`config.mk`:
```
export PLATFORM = ihp-sg13g2
export DESIGN_NAME = aes_pipeline_ingress_flat
export DESIGN_NICKNAME = d
export VERILOG_FILES = /design/src/rtl/aes_pipeline_ingress_if.sv /design/src/rtl/aes_pipeline_ingress.sv /design/src/flat_wrapper.sv
export SDC_FILE = /design/constraint.sdc
export NUM_CORES = 2
export LEC_CHECK = 0
export ABC_AREA = 0
export BUFFER_PORTS_ARGS = -buffer_cell sg13g2_buf_2
export CELL_PAD_IN_SITES_DETAIL_PLACEMENT = 1
export CELL_PAD_IN_SITES_GLOBAL_PLACEMENT = 1
export CORE_ASPECT_RATIO = 2
export CORE_MARGIN = 20
export CORE_UTILIZATION = 45
export CTS_BUF_LIST = sg13g2_buf_4 sg13g2_buf_8
export CTS_CLUSTER_SIZE = 8
export DETAILED_ROUTE_END_ITERATION = 6
export GPL_ROUTABILITY_DRIVEN = 1
export GPL_TIMING_DRIVEN = 1
export PLACE_DENSITY = 0.86
export SLEW_MARGIN = 15
export SYNTH_ARGS = -nofsm -noshare
export SYNTH_HDL_FRONTEND = slang
export SYNTH_SLANG_ARGS = --single-unit
```
`constraint.sdc`:
```
create_clock -name clk -period 3.4 [get_ports clk]
set_clock_uncertainty 0.1 [all_clocks]
set_input_delay 0.68 -clock clk [delete_from_list [all_inputs] [get_ports clk]]
set_output_delay 0.68 -clock clk [all_outputs]
set_load 0.05 [all_outputs]
```
`src/rtl/aes_pipeline_ingress_if.sv`:
```
// Host-side beat bus and the per-beat output bundle of the AES ingress block.
// The master drives host beats; the slave (the ingress block) returns parsed beats.
interface aes_pipeline_ingress_if;
    logic           i_valid;
    logic           o_ready;
    logic [0:127]   i_data;
    logic           i_last;
    logic           o_valid;
    logic [0:127]   o_cipher_key;
    logic [0:95]    o_iv;
    logic [0:127]   o_instance_size;
    logic [0:127]   o_aad;
    logic [0:127]   o_plain_text;
    logic           o_new_instance;
    logic           o_pt_instance;
    logic           o_error;

    modport master (
        output i_valid, i_data, i_last,
        input  o_ready, o_valid, o_cipher_key, o_iv, o_instance_size,
               o_aad, o_plain_text, o_new_instance, o_pt_instance, o_error
    );

    modport slave (
        input  i_valid, i_data, i_last,
        output o_ready, o_valid, o_cipher_key, o_iv, o_instance_size,
               o_aad, o_plain_text, o_new_instance, o_pt_instance, o_error
    );
endinterface

```
`src/rtl/aes_pipeline_ingress.sv`:
```
// Parses a framed host stream (key, IV, lengths, AAD, PT) into per-block output beats
// carrying the instance header, with tail masking and framing-error detection.
module aes_pipeline_ingress (
    input  logic                   clk,
    input  logic                   rst,
    aes_pipeline_ingress_if.slave  bus
);

    typedef enum logic [2:0] {
        S_KEY,
        S_IV,
        S_LEN,
        S_AAD,
        S_PT,
        S_EMPTY
    } state_t;

    state_t         r_state;
    logic           r_ready;
    logic           r_valid;
    logic [0:127]   r_key;
    logic [0:95]    r_iv;
    logic [63:0]    r_aad_len;
    logic [63:0]    r_pt_len;
    logic [63:0]    r_aad_rem;
    logic [63:0]    r_pt_rem;
    logic [0:127]   r_aad;
    logic [0:127]   r_pt;
    logic           r_first;
    logic           r_new;
    logic           r_pt_inst;
    logic           r_err;

    logic           w_accept;
    logic [63:0]    w_len_aad;
    logic [63:0]    w_len_pt;
    logic           w_aad_final;
    logic           w_pt_final;
    logic [63:0]    w_aad_take;
    logic [63:0]    w_pt_take;
    logic [0:127]   w_aad_mask;
    logic [0:127]   w_pt_mask;

    // Keeps the leading rem bits of a block when fewer than 128 bits remain.
    function automatic logic [0:127] tail_mask(input logic [63:0] rem);
        logic [0:127] m;
        m = '1;
        if (rem < 64'd128) begin
            m = ~({128{1'b1}} >> rem[6:0]);
        end
        return m;
    endfunction

    always_comb begin
        w_accept    = bus.i_valid && r_ready;
        w_len_aad   = bus.i_data[0:63];
        w_len_pt    = bus.i_data[64:127];
        w_aad_final = (r_aad_rem <= 64'd128);
        w_pt_final  = (r_pt_rem <= 64'd128);
        w_aad_take  = (r_aad_rem < 64'd128) ? r_aad_rem : 64'd128;
        w_pt_take   = (r_pt_rem < 64'd128) ? r_pt_rem : 64'd128;
        w_aad_mask  = tail_mask(r_aad_rem);
        w_pt_mask   = tail_mask(r_pt_rem);
    end

    // Single FSM; every output is a register updated alongside the state.
    always_ff @(posedge clk) begin
        if (rst) begin
            r_state   <= S_KEY;
            r_ready   <= 1'b0;
            r_valid   <= 1'b0;
            r_key     <= '0;
            r_iv      <= '0;
            r_aad_len <= '0;
            r_pt_len  <= '0;
            r_aad_rem <= '0;
            r_pt_rem  <= '0;
            r_aad     <= '0;
            r_pt      <= '0;
            r_first   <= 1'b0;
            r_new     <= 1'b0;
            r_pt_inst <= 1'b0;
            r_err     <= 1'b0;
        end else begin
            r_ready   <= 1'b1;
            r_valid   <= 1'b0;
            r_aad     <= '0;
            r_pt      <= '0;
            r_new     <= 1'b0;
            r_pt_inst <= 1'b0;
            r_err     <= 1'b0;

            case (r_state)
                S_KEY: begin
                    if (w_accept) begin
                        r_key <= bus.i_data;
                        if (bus.i_last) begin
                            r_err <= 1'b1;
                        end else begin
                            r_state <= S_IV;
                        end
                    end
                end

                S_IV: begin
                    if (w_accept) begin
                        r_iv <= bus.i_data[0:95];
                        if (bus.i_last) begin
                            r_err   <= 1'b1;
                            r_state <= S_KEY;
                        end else begin
                            r_state <= S_LEN;
                        end
                    end
                end

                S_LEN: begin
                    if (w_accept) begin
                        r_aad_len <= w_len_aad;
                        r_pt_len  <= w_len_pt;
                        r_aad_rem <= w_len_aad;
                        r_pt_rem  <= w_len_pt;
                        // An empty instance ends on its length beat and still emits one beat.
                        if (w_len_aad == 64'd0 && w_len_pt == 64'd0) begin
                            r_state <= S_EMPTY;
                            r_ready <= 1'b0;
                            r_valid <= 1'b1;
                            r_new   <= 1'b1;
                            r_err   <= !bus.i_last;
                        end else if (bus.i_last) begin
                            r_err   <= 1'b1;
                            r_state <= S_KEY;
                        end else begin
                            r_first <= 1'b1;
                            r_state <= (w_len_aad != 64'd0) ? S_AAD : S_PT;
                        end
                    end
                end

                S_AAD: begin
                    if (w_accept) begin
                        r_valid   <= 1'b1;
                        r_aad     <= bus.i_data & w_aad_mask;
                        r_new     <= r_first;
                        r_first   <= 1'b0;
                        r_aad_rem <= r_aad_rem - w_aad_take;
                        if (w_aad_final && r_pt_rem != 64'd0) begin
                            if (bus.i_last) begin
                                r_err   <= 1'b1;
                                r_state <= S_KEY;
                            end else begin
                                r_state <= S_PT;
                            end
                        end else if (w_aad_final) begin
                            r_err   <= !bus.i_last;
                            r_state <= S_KEY;
                        end else if (bus.i_last) begin
                            r_err   <= 1'b1;
                            r_state <= S_KEY;
                        end
                    end
                end

                S_PT: begin
                    if (w_accept) begin
                        r_valid   <= 1'b1;
                        r_pt      <= bus.i_data & w_pt_mask;
                        r_pt_inst <= 1'b1;
                        r_new     <= r_first;
                        r_first   <= 1'b0;
                        r_pt_rem  <= r_pt_rem - w_pt_take;
                        if (w_pt_final) begin
                            r_err   <= !bus.i_last;
                            r_state <= S_KEY;
                        end else if (bus.i_last) begin
                            r_err   <= 1'b1;
                            r_state <= S_KEY;
                        end
                    end
                end

                S_EMPTY: begin
                    r_state <= S_KEY;
                end

                default: begin
                    r_state <= S_KEY;
                end
            endcase
        end
    end

    assign bus.o_ready         = r_ready;
    assign bus.o_valid         = r_valid;
    assign bus.o_cipher_key    = r_key;
    assign bus.o_iv            = r_iv;
    assign bus.o_instance_size = {r_aad_len, r_pt_len};
    assign bus.o_aad           = r_aad;
    assign bus.o_plain_text    = r_pt;
    assign bus.o_new_instance  = r_new;
    assign bus.o_pt_instance   = r_pt_inst;
    assign bus.o_error         = r_err;

endmodule

```
`src/flat_wrapper.sv`:
```
// flat-port wrapper written by rule: the top's interface ports become plain ports
module aes_pipeline_ingress_flat 
  (clk, rst, bus_i_valid, bus_i_data, bus_i_last, bus_o_ready, bus_o_valid, bus_o_cipher_key, bus_o_iv, bus_o_instance_size, bus_o_aad, bus_o_plain_text, bus_o_new_instance, bus_o_pt_instance, bus_o_error);
  aes_pipeline_ingress_if bus_i ();
  input  logic clk;
  input  logic rst;
  input wire logic [$bits(bus_i.i_valid)-1:0] bus_i_valid;
  input wire logic [$bits(bus_i.i_data)-1:0] bus_i_data;
  input wire logic [$bits(bus_i.i_last)-1:0] bus_i_last;
  output wire logic [$bits(bus_i.o_ready)-1:0] bus_o_ready;
  output wire logic [$bits(bus_i.o_valid)-1:0] bus_o_valid;
  output wire logic [$bits(bus_i.o_cipher_key)-1:0] bus_o_cipher_key;
  output wire logic [$bits(bus_i.o_iv)-1:0] bus_o_iv;
  output wire logic [$bits(bus_i.o_instance_size)-1:0] bus_o_instance_size;
  output wire logic [$bits(bus_i.o_aad)-1:0] bus_o_aad;
  output wire logic [$bits(bus_i.o_plain_text)-1:0] bus_o_plain_text;
  output wire logic [$bits(bus_i.o_new_instance)-1:0] bus_o_new_instance;
  output wire logic [$bits(bus_i.o_pt_instance)-1:0] bus_o_pt_instance;
  output wire logic [$bits(bus_i.o_error)-1:0] bus_o_error;
  assign bus_i.i_valid = bus_i_valid;
  assign bus_i.i_data = bus_i_data;
  assign bus_i.i_last = bus_i_last;
  assign bus_o_ready = bus_i.o_ready;
  assign bus_o_valid = bus_i.o_valid;
  assign bus_o_cipher_key = bus_i.o_cipher_key;
  assign bus_o_iv = bus_i.o_iv;
  assign bus_o_instance_size = bus_i.o_instance_size;
  assign bus_o_aad = bus_i.o_aad;
  assign bus_o_plain_text = bus_i.o_plain_text;
  assign bus_o_new_instance = bus_i.o_new_instance;
  assign bus_o_pt_instance = bus_i.o_pt_instance;
  assign bus_o_error = bus_i.o_error;
  aes_pipeline_ingress u_core (.clk(clk), .rst(rst), .bus(bus_i));
endmodule
```
==> impl_results.rst <==
.. list-table::
   :header-rows: 1

   * - Metric
     - Value
   * - Cell area power density
     - 227 nW/µm²
   * - Final worst-path cycle share
     - 0.783
   * - Cells taking the most area after synthesis
     - sg13g2_dfrbpq_1 (56%), sg13g2_nand2_1 (11%), sg13g2_a21oi_1 (8.8%), sg13g2_buf_1 (4.8%), sg13g2_o21ai_1 (3.3%)
   * - Top-Level Pins
     - 745
   * - Post-synthesis cell type count
     - 37
   * - Residual DRC count
     - 0
   * - Seq/Total Area, Yosys
     - 0.562
   * - Total number of clock tree sinks
     - 745
   * - VDD IR-drop max
     - 14,200 µV
   * - Violations in the final reports
     - max-fanout violations
   * - Well-Tap Cells
     - 0
   * - CTS Root Buffer Type
     - sg13g2_buf_8
   * - Number of antenna violations at the first check in global routing
     - 1
   * - Leading cell types in the layout, fill and taps excluded
     - sg13g2_nand2_1 (950), sg13g2_buf_2 (756), sg13g2_dfrbpq_1 (745), sg13g2_tiehi (745), sg13g2_a21oi_1 (633)
   * - Via count of the first global-routing pass
     - 33,900
   * - Hold Violations, Final
     - 0
   * - Comb power frac
     - 0.060
   * - Maximum operating frequency
     - roughly 0.38 GHz
   * - Final max-slew violation count
     - 0
   * - Number of max-fanout violations in the final report
     - 1
   * - Pin slew with the least headroom to its limit
     - 0.738 ns
   * - Hold Slack
     - 0.194 ns
   * - Share of post-route cells with drive strength above 1
     - 0.165
   * - Worst path top cell family by delay
     - simple AND/OR/NAND/NOR gates
   * - Via/cell ratio
     - 6.49
   * - Most congested layer reported by global routing
     - Metal2
   * - Congestion Overflow GR
     - 0
   * - Seq pwr share
     - 0.672
   * - Layout overhead on the synthesized area
     - 20.9%
   * - Num rows
     - 141
   * - Total internal power
     - 14,600 µW
   * - Routed vias
     - 35,700
   * - Total routing usage reported by global routing
     - 0.173
   * - Post-CTS clock slew at the launch and capture registers of the worst setup and hold paths
     - ~0.030 ns
   * - Total leakage power
     - 3.83 µW
   * - Largest net degree at the start of global routing
     - 17
   * - Cts-stage hold buffer count
     - 0
   * - Largest area contributor in the netlist
     - sg13g2_dfrbpq_1
   * - Crit-path cells
     - or4_1 -> nor4_2 -> nand4_1 -> buf_1 -> nor2_2 -> buf_1 -> buf_1 -> and2_1 -> nor2b_2 -> a21oi_1
   * - Crit path arrival time
     - between 2 and 3 ns
   * - Slowest cell on the critical path
     - sg13g2_nand4_1
   * - Metal3 routing resource usage after global routing
     - 0.242
   * - Post-detailed-placement half-perimeter wirelength
     - 201,000 µm
   * - Most common cell after layout, fill and taps aside
     - sg13g2_nand2_1
   * - Vertical extent of the die
     - a little under 600 µm
   * - Count of input and output buffers
     - 744
   * - Grt Metal2 use
     - 0.429
   * - Outcome
     - complete, but fails checks
   * - Final nets
     - 5,629
   * - Mapped Avg Cell Area
     - approximately 16 µm²
   * - Detail-routed net length per standard cell
     - 44.4 µm
   * - TritonCTS clock tree
     - done
   * - Element type at the critical path start
     - flop
   * - Starting Density
     - 0.454
   * - Cts bufs inserted
     - approximately 110
   * - Number of buffers on the longest clock path
     - 3
   * - Crit path capture type
     - flop
   * - Detailed Route WL
     - 244,000 µm
   * - Unrepaired setup endpoints after global routing
     - false
   * - Sum of negative setup slack
     - 0 ns
   * - Max-capacitance violation count
     - 0
   * - Source-to-sink clock delay at the later pin of the worst-skew pair
     - 0.42 ns
   * - Total buffers and inverters traversed by the critical path
     - 3
   * - Switching fraction of total power
     - 0.180
   * - Post-synthesis cell count
     - 4,019
   * - Die outline width
     - 309 µm
   * - Net switching power of the design
     - 3210 µW
   * - Deepest level of the CTS H-tree
     - 4
   * - Most used cell along the critical path
     - sg13g2_buf_1
   * - Clock period minus final worst setup slack
     - 2.66 ns
   * - Setup-violating endpoint count in the final report
     - 0
   * - Cell area after technology mapping
     - 64,900 µm²
   * - Most used flip-flop cell after synthesis
     - sg13g2_dfrbpq_1
   * - Initial DRC Count
     - 3,570
   * - Area of the die
     - 178,000 µm²
   * - Standard cell core area
     - between 100,000 and 150,000 µm²
   * - Worst slew margin relative to its limit
     - 0.706
   * - First-pass GRT wire length
     - 328,000 µm
   * - Maximum net fanout on the critical path
     - 8
   * - Required time of the critical path
     - 3.58 ns
   * - Worst stage delay on the critical path
     - 0.48 ns
   * - Flip-flop and latch count after synthesis
     - 745
   * - Number of iterations in the first detailed-routing pass
     - 5
   * - Synthesis Warnings
     - 1
   * - Total inserted antenna cells
     - 0
   * - Post-CTS setup repair buffer count
     - 0
   * - Gpl congestion
     - 0.614
   * - Clock network power share
     - 0.268
   * - Worst hold-check path type
     - reg2reg
   * - Top-area cell type share of the netlist area
     - 0.562
   * - Post-detailed-route count of antenna-violating nets
     - 0
   * - Metal4 demand-to-capacity share in global routing
     - 0.0404
   * - Number of resized instances in the post-cts repair step
     - 0
   * - WS Path Type
     - reg2reg
==> layout make-up <==
cell class / count / area [µm²]
Inverter: 68 / 370
Tie cell: 745 / 5410
Sequential cell: 745 / 36500
Fill cell: 9997 / 64600
Timing Repair Buffer: 1157 / 9850
Multi-Input combinational cell: 2669 / 23600
Clock buffer: 113 / 2670
Clock inverter: 2 / 23.6
==> flip-flops by register name, indices dropped and copies added, names as in the netlist <==
signal and count:
u_core.r_aad_rem 64, u_core.r_pt_len 64, u_core.bus.o_pt_instance 1, u_core.bus.o_aad 128, u_core.r_first 1, u_core.bus.o_ready 1, u_core.bus.o_cipher_key 128, u_core.bus.o_plain_text 128
u_core.bus.o_iv 96, u_core.bus.o_new_instance 1, u_core.r_aad_len 64, u_core.r_pt_rem 64, u_core.bus.o_error 1, u_core.bus.o_valid 1, u_core.r_state 3
==> final timing paths <==
path | startpoint | to | slack [ns] | cells after the start
min reg2reg | u_core.r_pt_rem[55] | u_core.r_pt_rem[55] | 0.19 | 2
max reg2reg | u_core.r_pt_rem[32] | u_core.bus.o_plain_text[37] | 0.74 | 10
max | u_core.r_pt_rem[32] | u_core.bus.o_plain_text[37] | 0.74 | 10
min | u_core.r_pt_rem[55] | u_core.r_pt_rem[55] | 0.19 | 2
==> cells in the mapped netlist (all sizes together), types with 22 or more instances <==
cell type,number
o21ai,236
a21o,22
nor3,100
nor4,83
inv,68
dfrbpq,745
nand2,952
nand2b,46
a22oi,24
and2,93
nor2,126
nand4,27
nand3,73
a21oi,633
nor2b,31
a221oi,41
and3,72
buf,536
or2,44
==> worst min-delay path, delay by kind of cell, from the launching register on <==
family,cells,cell delay [ns]
flip-flops,1,0.18
AND/OR/NAND/NOR,1,0.04
AO/OA/AOI/OAI,1,0.04
==> metrics by stage <==
| step | instances | util | setup WS, ns | power [µW] | cell area (µm²) |
|---|---|---|---|---|---|
| 4_1_cts | 5499 | 0.548 | 0.810 | 17700 | 78400 |
| 6_report | 5499 | 0.548 | 0.739 | 17800 | 78400 |
| 5_1_grt | 5499 | 0.548 | 0.592 | 18100 | 78400 |
| 2_1_floorplan | 4763 | - | 1.37 | 12700 | 70300 |
| 3_3_place_gp | 5384 | 0.530 | 0.372 | 13100 | 75800 |
| 3_5_place_dp | 5384 | 0.530 | 0.351 | 13100 | 75800 |
==> power groups by stage <==
| stage | combinational, µW | sequential [µW] | clock [µW] |
|---|---|---|---|
| 3_3_place_gp | 1010 | 12100 | 0 |
| 2_1_floorplan | 472 | 12200 | 0 |
| 5_1_grt | 1130 | 12000 | 5030 |
| 4_1_cts | 1030 | 12000 | 4740 |
| 3_5_place_dp | 1020 | 12100 | 0 |
| 6_report | 1060 | 12000 | 4790 |
==> logic make-up after synthesis <==
kind of cell	after synthesis	synth area share
and+or+nand+nor	1702	0.222
AOI/OAI and AO/OA	956	0.139
DFF	745	0.562
buffers and inverters	604	0.0734
xor gates and xnor gates	6	0.00134
muxes	5	0.00140
other	1	0.000112
==> metal layers <==
| layer | wire [µm] | up-vias |
|---|---|---|
| Metal3 | 97000 | 2180 |
| Metal5 | 544 | - |
| Metal4 | 29400 | 69 |
| Metal2 | 117000 | 17300 |
| Metal1 | - | 16200 |
(Power assumes the default switching activity.)
